File: src/rtl/ft245_cmd_parser.sv
// Receive-side frame parser for the FT245 byte stream: finds SYNC,CMD,LEN,payload,CHK
// frames, streams the payload out and reports per-frame status and a bad-frame count.
module ft245_cmd_parser #(
  parameter logic [7:0] SYNC_BYTE = 8'hA5,
  parameter int         MAX_LEN   = 64,
  parameter int         TIMEOUT   = 1000000,
  parameter int         CNT_W     = 16
) (
  input  logic             Clock,
  input  logic             Reset,
  input  logic [7:0]       RxData,
  input  logic             RxValid,
  output logic             Busy,
  output logic [7:0]       Cmd,
  output logic [7:0]       Len,
  output logic [7:0]       PayData,
  output logic             PayValid,
  output logic [7:0]       PayIndex,
  output logic             FrameDone,
  output logic             FrameOK,
  output logic [1:0]       ErrCode,
  output logic [CNT_W-1:0] ErrCount
);

  typedef enum logic [2:0] {HUNT, CMD, LEN, PAYLOAD, CHECK} state_t;

  localparam int         TW        = $clog2(TIMEOUT + 1);
  localparam logic [7:0] MAX_LEN_B = 8'(MAX_LEN);

  state_t          state;
  logic [7:0]      chk;
  logic [7:0]      idx;
  logic [TW-1:0]   tcnt;
  logic [CNT_W-1:0] err_count_inc;

  assign Busy          = (state != HUNT);
  assign err_count_inc = (&ErrCount) ? ErrCount : ErrCount + 1'b1;

  // NOTE: all state here is sequential, so every assignment is non-blocking; the
  // reset branch clears every register, including the error counter.
  always_ff @(posedge Clock) begin
    if (Reset) begin
      state     <= HUNT;
      chk       <= '0;
      idx       <= '0;
      tcnt      <= '0;
      Cmd       <= '0;
      Len       <= '0;
      PayData   <= '0;
      PayValid  <= 1'b0;
      PayIndex  <= '0;
      FrameDone <= 1'b0;
      FrameOK   <= 1'b0;
      ErrCode   <= '0;
      ErrCount  <= '0;
    end else begin
      PayValid  <= 1'b0;
      FrameDone <= 1'b0;

      if (state == HUNT) begin
        tcnt <= '0;
        if (RxValid && RxData == SYNC_BYTE) state <= CMD;
      end else if (!RxValid) begin
        // A byte arriving on the expiry cycle wins over the timeout.
        if (tcnt == TW'(TIMEOUT - 1)) begin
          tcnt      <= '0;
          state     <= HUNT;
          FrameDone <= 1'b1;
          FrameOK   <= 1'b0;
          ErrCode   <= 2'd3;
          ErrCount  <= err_count_inc;
        end else begin
          tcnt <= tcnt + 1'b1;
        end
      end else begin
        tcnt <= '0;
        case (state)
          CMD: begin
            Cmd   <= RxData;
            chk   <= RxData;
            state <= LEN;
          end
          LEN: begin
            Len <= RxData;
            chk <= chk ^ RxData;
            idx <= '0;
            if (RxData > MAX_LEN_B) begin
              state     <= HUNT;
              FrameDone <= 1'b1;
              FrameOK   <= 1'b0;
              ErrCode   <= 2'd2;
              ErrCount  <= err_count_inc;
            end else if (RxData == 8'd0) begin
              state <= CHECK;
            end else begin
              state <= PAYLOAD;
            end
          end
          PAYLOAD: begin
            PayData  <= RxData;
            PayValid <= 1'b1;
            PayIndex <= idx;
            chk      <= chk ^ RxData;
            idx      <= idx + 8'd1;
            if (idx + 8'd1 == Len) state <= CHECK;
          end
          CHECK: begin
            state     <= HUNT;
            FrameDone <= 1'b1;
            FrameOK   <= (RxData == chk);
            if (RxData == chk) begin
              ErrCode <= 2'd0;
            end else begin
              ErrCode  <= 2'd1;
              ErrCount <= err_count_inc;
            end
          end
          default: state <= HUNT;
        endcase
      end
    end
  end

endmodule

File: config.mk
export PLATFORM = ihp-sg13g2
export DESIGN_NAME = ft245_cmd_parser
export DESIGN_NICKNAME = d
export VERILOG_FILES = /design/src/rtl/ft245_cmd_parser.sv
export SDC_FILE = /design/constraint.sdc
export NUM_CORES = 1
export LEC_CHECK = 0
export BUFFER_PORTS_ARGS = -buffer_cell sg13g2_buf_2
export CORE_UTILIZATION = 25
export CTS_CLUSTER_SIZE = 5
export DETAILED_ROUTE_END_ITERATION = 8
export PLACE_DENSITY_LB_ADDON = 0.3
export SYNTH_ARGS = -nofsm -noshare
export SYNTH_HDL_FRONTEND = slang
export SYNTH_SLANG_ARGS = --single-unit
File: constraint.sdc
create_clock -name Clock -period 4.2 [get_ports Clock]
set_clock_uncertainty 0.2 [all_clocks]
set_input_delay 0.84 -clock Clock [delete_from_list [all_inputs] [get_ports Clock]]
set_output_delay 0.84 -clock Clock [all_outputs]
set_load 0.01 [all_outputs]
==> results of run 1 <==
path summary, 6_finish.rpt:
kind / endpoint / slack (ns) / cells after the start / from
setup / recovery: ErrCount[7] / 2.08 / 8 / RxData[0]
hold / removal: PayData[3] / 0.1 / 2 / PayData[3]
setup reg to reg: ErrCount[7] / 2.28 / 7 / tcnt[0]
hold reg to reg: PayData[3] / 0.1 / 2 / PayData[3]
metrics by stage:
stage | instances | worst slack [ns]
floorplan | 666 | 2.07
global placement | 715 | 1.81
detailed placement | 715 | 1.78
CTS | 736 | 2.09
global route | 736 | 1.98
finish | 736 | 2.08
worst max-delay path, stage by stage:
cell	delay [ns]
sg13g2_buf_2	0.11
sg13g2_nor4_1	0.23
sg13g2_nand2_1	0.15
sg13g2_a221oi_1	0.15
sg13g2_or3_1	0.20
sg13g2_buf_1	0.20
sg13g2_nor3_1	0.09
sg13g2_mux2_1	0.14
cells in the mapped netlist, types with 15 or more instances:
master,instances
sg13g2_nand4_1,15
sg13g2_buf_1,40
sg13g2_nand3_1,23
sg13g2_o21ai_1,27
sg13g2_mux2_1,15
sg13g2_inv_1,25
sg13g2_nor2b_1,17
sg13g2_dfrbpq_1,92
sg13g2_nor2_1,50
sg13g2_a221oi_1,16
sg13g2_nor3_1,18
sg13g2_a21oi_1,53
sg13g2_xnor2_1,18
sg13g2_nand2_1,73
sg13g2_and2_1,15
cell type report:
cell class	count	area [um2]	share of cell area [%]
Clock inverter	4	21.8	0.198
Multi-Input combinational cell	405	4050	36.9
Tie cell	92	668	6.08
Timing Repair Buffer	101	849	7.73
Clock buffer	17	749	6.83
Inverter	25	136	1.24
Sequential cell	92	4510	41.1
per-layer routing:
| metal | up-vias | routed length (um) | share of wire [%] | global-route usage (%) |
|---|---|---|---|---|
| Metal3 | 29 | 7630 | 44 | 7.71 |
| Metal4 | 2 | 146 | 0.85 | 0.0426 |
| Metal2 | 1786 | 9440 | 55 | 11.4 |
| Metal5 | - | 40 | 0.23 | 0 |
| Metal1 | 2263 | - | - | - |
registers in the layout (all words and copies together) (netlist names):
signal,count
FrameOK,1
state,3
chk,8
Cmd,8
PayValid,1
Len,8
FrameDone,1
ErrCode,2
PayIndex,8
tcnt,20
idx,8
ErrCount,16
PayData,8
power by group through the flow:
stage / clock network (mW) / registers [mW] / logic, mW
global placement: 0 / 1.34 / 0.335
floorplan: 0 / 1.33 / 0.251
finish: 0.849 / 1.33 / 0.330
detailed placement: 0 / 1.34 / 0.334
global route: 0.913 / 1.34 / 0.376
CTS: 0.878 / 1.33 / 0.336
cell families (layout without fill, tap and decap cells):
family,count (synthesis),after routing,synth area share (%)
AO/OA/AOI/OAI,114,114,12.9
buffers and inverters,77,147,6.85
XOR/XNOR,30,30,4.74
multiplexers,15,15,2.96
flip-flops,92,92,49.0
AND/OR/NAND/NOR,246,246,23.5
other,1,92,0.0790
==> out/summary.log, run 1 <==
qor: outcome.run_status finished, violations left
qor: outcome.violated_checks max-fanout violations
qor: timing.max-slew-margin-rel 87.3%
qor: clocking.tritoncts.num_buffers 17
qor: timing.max_freq 472 MHz
qor: yosys.synth.yosys.seq_area_share 49.0%
qor: clocking.clk_pin_slew 0.03 ns
qor: timing.setup-tns-final 0 ns
qor: yosys.ys_ff_latch 92
qor: yosys.synth_largest_area_cell sg13g2_dfrbpq_1
qor: floorplanning.floorplan.die.width 227 um
qor: clocking.worst_skew_pair_later_pin_latency 0.30 ns
qor: cells_and_area.finish.net_count 745
qor: cells_and_area.final_design_area_no_fill 11,000 um2
qor: setup_path.critical_path.endpoint_type register
qor: power.power_report.internal_total 1.98 mW
qor: clocking.cts_repair_resize_count 0
qor: setup_path.arrival 2.10 ns
qor: floorplanning.floorplan.die.height 227 um
qor: power.power_frac_clock 33.8%
qor: power.combPwrFrac 13.1%
qor: setup_path.crit_type input pin to register
qor: yosys.synth_top_area_share 49.0%
qor: placed_design.routabilityCongestion 0.445
qor: timing.maxSlewViolCount 0
qor: timing.fanout_violations 1
qor: placed_design.io_buffer_count 64
qor: detailed_routing.route.detailed.vias_per_inst 5.54
qor: global_route.global_routing_usage_summed_across_all_routing_layers 4.69%
qor: detailed_routing.postRouteWirelength 17,300 um
qor: floorplanning.start_util 25.5%
qor: yosys.synth.avg_cell_area 16.0 um2
qor: global_route.first_global_vias 4,213
qor: flow_run.drv.max_cap_violation_count 0
qor: timing.timing.final.crit_share 50.4%
qor: setup_path.critical_path.max_fanout 8
qor: detailed_routing.num_vias 4,080
qor: power.p_leak 1610 nW
qor: power.vdd.ir_drop.worst 3.38 mV
qor: power.p_switching 0.528 mW
qor: clocking.cts-htree-levels 4
qor: power.cellPowerDensity 229 nW/um2
qor: global_route.maximum_number_of_pins_on_one_net_before_global_route_repair 17
qor: power.finalPower 2.51 mW
qor: floorplanning.floorplan.core_area 36,100 um2
qor: power.seqPwrFrac 53.0%
qor: global_route.grt_antenna_before_repair 0
qor: detailed_routing.drt-initial-drc-count 214
qor: timing.final.hold.worst_slack 0.0976 ns
qor: timing.final_hold_viol_count 0
qor: detailed_routing.first_pass_iteration_count_of_the_detailed_router 4
qor: yosys.post_synth_instance_area 9190 um2
qor: yosys.synth_top_cells_by_area sg13g2_dfrbpq_1, sg13g2_nand2_1, sg13g2_a21oi_1
qor: cells_and_area.layout.cells.most_common_list sg13g2_dfrbpq_1, sg13g2_tiehi, sg13g2_nand2_1
qor: timing.finalCriticalPeriod 2.12 ns
qor: setup_path.worstPathRequired 4.18 ns
qor: cells_and_area.num_antenna_cells 0
qor: clocking.tritoncts_num_sinks 92
qor: global_route.grt_pass1_wl 27,500 um
qor: setup_path.startpoint_type input pin
qor: detailed_routing.antenna_violating_nets_post_route 0
qor: cells_and_area.final_util 30.4%
qor: floorplanning.n_tap_cell 0
qor: yosys.synth_ff_type sg13g2_dfrbpq_1
qor: floorplanning.placementRows 50
qor: global_route.grt-ovfl-total 0
qor: floorplanning.die-area 51,400 um2
qor: clocking.cts_tree built
qor: yosys.post_synth_inst_count 575
qor: placed_design.half_perimeter_wire_length_after_detailed_placement 13,300 um
qor: clocking.clock_path_buffers 2
qor: clocking.clock-root-buffer sg13g2_buf_8
qor: placed_design.dpl-instance-area 10,200 um2
qor: floorplanning.boundaryPins 65
qor: cells_and_area.layout.filler_cells 2,451
qor: cells_and_area.synthToLayoutAreaGrowth 19.4%
qor: yosys.post_synthesis_cell_type_count 33
qor: min_path.holdCritPathClass register to register
qor: yosys.synth-warning-count 1
qor: detailed_routing.drc 0
qor: clocking.cts_hold_buf 0
qor: timing.timing_worst_slew_pin_value 0.318 ns
qor: detailed_routing.drt-wirelength-per-cell 23.4 um
qor: timing.setup-violations-final 0
qor: clocking.cts_setup_buffers 0
qor: power.netSwitchingFraction 21.0%
qor: cells_and_area.drive_gt1_share 12.0%
qor: timing.unrepaired_setup_endpoints_after_global_routing false
Note: power is estimated with default switching activity, not from simulation.
==> inputs of run 2 (changes only) <==
clock period = 1.9 ns   (was 4.2 ns; I/O delays follow)
==> run 2 against run 1 <==
  * The flow still finishes with violations (max-fanout violations)
  * Sequential cell count unchanged
  * Cell count rose by 3.9%
  * Setup slack worse by 1.9 ns
  * Sequential share of layout area decreased by 0.95 points
  * Routed wire length grew 1.8%
  * Sequential power rose by 120%
  * Combinational power increased by 130%
==> out/summary.log, run 2 (synthesis gave the netlist of run 1 again) <==
qor: outcome.run_status finished, violations left
qor: outcome.violated_checks max-fanout violations
qor: detailed_routing.metal2_length 9800 um [+3.8%]
qor: timing.timing.final.crit_share 92.0%
qor: global_route.first_global_vias 4,277 [+1.5%]
qor: global_route.grt_pass1_wl 27,700 um [+0.60%]
qor: clocking.cts-htree-levels 4 [unchanged]
qor: setup_path.arrival 1.72 ns [-0.38 ns]
qor: setup_path.worstPathRequired 1.87 ns [-2.31 ns]
qor: clocking.worst_skew_pair_later_pin_latency 0.30 ns [about the same]
qor: detailed_routing.antenna_violating_nets_post_route 0 [unchanged]
qor: min_path.holdCritPathClass input pin to register
qor: detailed_routing.drt-wirelength-per-cell 23.0 um [-2.0%]
qor: cells_and_area.largest_register_ffs 20 [unchanged]
qor: global_route.grt-ovfl-total 0 [unchanged]
qor: timing.final_hold_viol_count 0 [unchanged]
qor: timing.setup-tns-final 0 ns [unchanged]
qor: cells_and_area.drive_gt1_share 12.2% [+0.20 points]
qor: setup_path.critPathMaxStageDelay 0.28 ns [+0.05 ns]
qor: clocking.cts_tree built
qor: floorplanning.boundaryPins 65 [unchanged]
qor: detailed_routing.routed-wl-metal3 7520 um [-1.5%]
qor: detailed_routing.highest_layer Metal4
qor: setup_path.timing.critical_path.max_delay_family simple AND/OR/NAND/NOR gates
qor: cells_and_area.finish.net_count 774 [+3.9%]
qor: floorplanning.n_tap_cell 0 [unchanged]
qor: clocking.tritoncts.num_buffers 17 [unchanged]
qor: setup_path.startpoint_type register
qor: setup_path.cp_num_buf_inv 1 [-1]
qor: timing.setup-violations-final 0 [unchanged]
qor: detailed_routing.drt-initial-drc-count 152 [-29%]
qor: placed_design.routabilityCongestion 0.444 [-0.13%]
qor: power.vdd.ir_drop.worst 7.87 mV [+130%]
qor: clocking.clock_path_buffers 2 [unchanged]
qor: placed_design.placed_cells_incl_taps 742 [+3.8%]
qor: timing.finalCriticalPeriod 1.75 ns
qor: placed_design.io_buffer_count 64 [unchanged]
qor: floorplanning.floorplan.die.width 227 um [unchanged]
qor: power.power_report.internal_total 4.42 mW [+120%]
qor: cells_and_area.synthToLayoutAreaGrowth 22.3%
qor: floorplanning.floorplan.die.height 227 um [unchanged]
qor: global_route.grt_antenna_before_repair 0 [unchanged]
qor: timing.unrepaired_setup_endpoints_after_global_routing true
qor: floorplanning.start_util 25.5% [unchanged]
qor: setup_path.cpMaxStageDelayCell sg13g2_or4_1
qor: cells_and_area.layout.filler_cells 2,459 [+0.33%]
qor: floorplanning.floorplan.core_area 36,100 um2 [unchanged]
qor: cells_and_area.num_antenna_cells 0 [unchanged]
qor: setup_path.timing.reg2reg.setup_slack 0.15 ns [-2.13 ns]
qor: clocking.cts_hold_buf 0 [unchanged]
qor: timing.timing_worst_slew_pin_value 0.268 ns [-0.0506 ns]
qor: detailed_routing.drc 0 [unchanged]
qor: timing.max-slew-margin-rel 89.3% [+2.0 points]
qor: power.p_switching 1.17 mW [+120%]
qor: placed_design.half_perimeter_wire_length_after_detailed_placement 13,700 um [+3.4%]
qor: setup_path.critical_path.endpoint_type register
qor: clocking.tritoncts_num_sinks 92 [unchanged]
qor: clocking.clk_pin_slew 0.03 ns [about the same]
qor: cells_and_area.reg.largest.list tcnt: 20 flops, ErrCount: 16 flops
qor: power.finalPower 5.59 mW [+120%]
qor: setup_path.crit_type register to register
qor: detailed_routing.postRouteWirelength 17,600 um [+1.8%]
qor: flow_run.drv.max_cap_violation_count 0 [unchanged]
qor: detailed_routing.metal4_wirelength 254 um [+74%]
qor: clocking.clock-root-buffer sg13g2_buf_8
qor: detailed_routing.num_vias 4,160 [+2.0%]
qor: timing.fanout_violations 1 [unchanged]
qor: cells_and_area.register_ranked_first_by_flip_flop_count tcnt
qor: global_route.maximum_number_of_pins_on_one_net_before_global_route_repair 17 [unchanged]
qor: setup_path.critical_path.max_fanout 5 [-3]
qor: setup_path.worstPathCellList nand4_1, buf_1, or4_1, nor4_2, nand3_1, or2_1, a21oi_2
qor: power.combPwrFrac 13.9% [+0.8 points]
qor: floorplanning.placementRows 50 [unchanged]
qor: power.seqPwrFrac 52.7% [-0.3 points]
qor: cells_and_area.layoutNonFillerInstCount 765 [+3.9%]
qor: detailed_routing.route.detailed.vias_per_inst 5.44 [-1.9%]
qor: timing.maxSlewViolCount 0 [unchanged]
qor: power.netSwitchingFraction 20.9% [-0.074 points]
qor: cells_and_area.layout.cells.most_common_list sg13g2_dfrbpq_1, sg13g2_tiehi, sg13g2_nand2_1
qor: timing.max_freq 572 MHz
qor: floorplanning.die-area 51,400 um2 [unchanged]
qor: power.p_leak 1590 nW [-1.2%]
qor: global_route.global_routing_usage_summed_across_all_routing_layers 4.72% [+0.024 points]
qor: detailed_routing.first_pass_iteration_count_of_the_detailed_router 4 [unchanged]
qor: power.cellPowerDensity 498 nW/um2 [+120%]
qor: power.power_frac_clock 33.4% [-0.4 points]
-- run 2: cell types whose count changed in the layout (fill, tap and decap cells not counted) --
cell / delta
sg13g2_buf_8: +2
sg13g2_or3_1: -1
sg13g2_buf_4: +2
sg13g2_or3_2: +1
sg13g2_buf_1: +25
-- run 2: cell type report --
| class | count | area [um2] | share of cell area (%) |
|---|---|---|---|
| clock inverter | 4 | 21.8 | 0.194 |
| sequential | 92 | 4510 | 40.1 |
| timing repair buffer | 130 | 1110 | 9.85 |
| tie | 92 | 668 | 5.94 |
| clock buffer | 17 | 749 | 6.67 |
| inverter | 25 | 136 | 1.21 |
| multi-input combinational | 405 | 4050 | 36.0 |
-- run 2: power groups by stage --
| stage | Combinational (mW) | Clock (mW) | Sequential [mW] |
|---|---|---|---|
| floorplan | 0.555 | 0 | 2.94 |
| global placement | 0.780 | 0 | 2.97 |
| detailed placement | 0.782 | 0 | 2.97 |
| CTS | 0.787 | 1.92 | 2.95 |
| global route | 0.884 | 2.00 | 2.97 |
| finish | 0.775 | 1.87 | 2.95 |
-- run 2: final timing paths --
kind              cells past startpoint         from     endpoint
setup / recovery                      7      tcnt[2]     tcnt[18]
hold / removal                        3    RxData[3]       Len[3]
setup reg to reg                      7      tcnt[2]     tcnt[18]
hold reg to reg                       2  PayIndex[4]  PayIndex[4]
-- run 2: metrics by stage --
step | setup WS, ns | hold slack, ns | instance area [um2] | util (%)
after floorplan | 0.228 | 0.0898 | 9850 | -
after global placement | 0.0730 | 0.0889 | 10400 | 28.9
after detailed placement | 0.0539 | 0.0916 | 10400 | 28.9
after CTS | 0.0746 | 0.0719 | 11200 | 31.1
after global routing | -0.00718 | 0.0744 | 11200 | 31.1
final | 0.151 | 0.0883 | 11200 | 31.1
-- run 2: tightest hold or removal path: stages --
cell and delay, ns:
sg13g2_buf_2 0.08, sg13g2_nand2_1 0.04, sg13g2_a21oi_1 0.05
-- run 2: routing by layer --
| layer | vias up | track usage (%) |
|---|---|---|
| Metal1 | 2320 | - |
| Metal2 | 1793 | 12.0 |
| Metal3 | 47 | 7.29 |
| Metal4 | 0 | 0.0511 |
| Metal5 | - | 0 |
-- run 2: repair_timing --
item,in CTS,in global routing
resized for setup,0,1
endpoints found under the setup margin,0,2
setup buffers,0,2
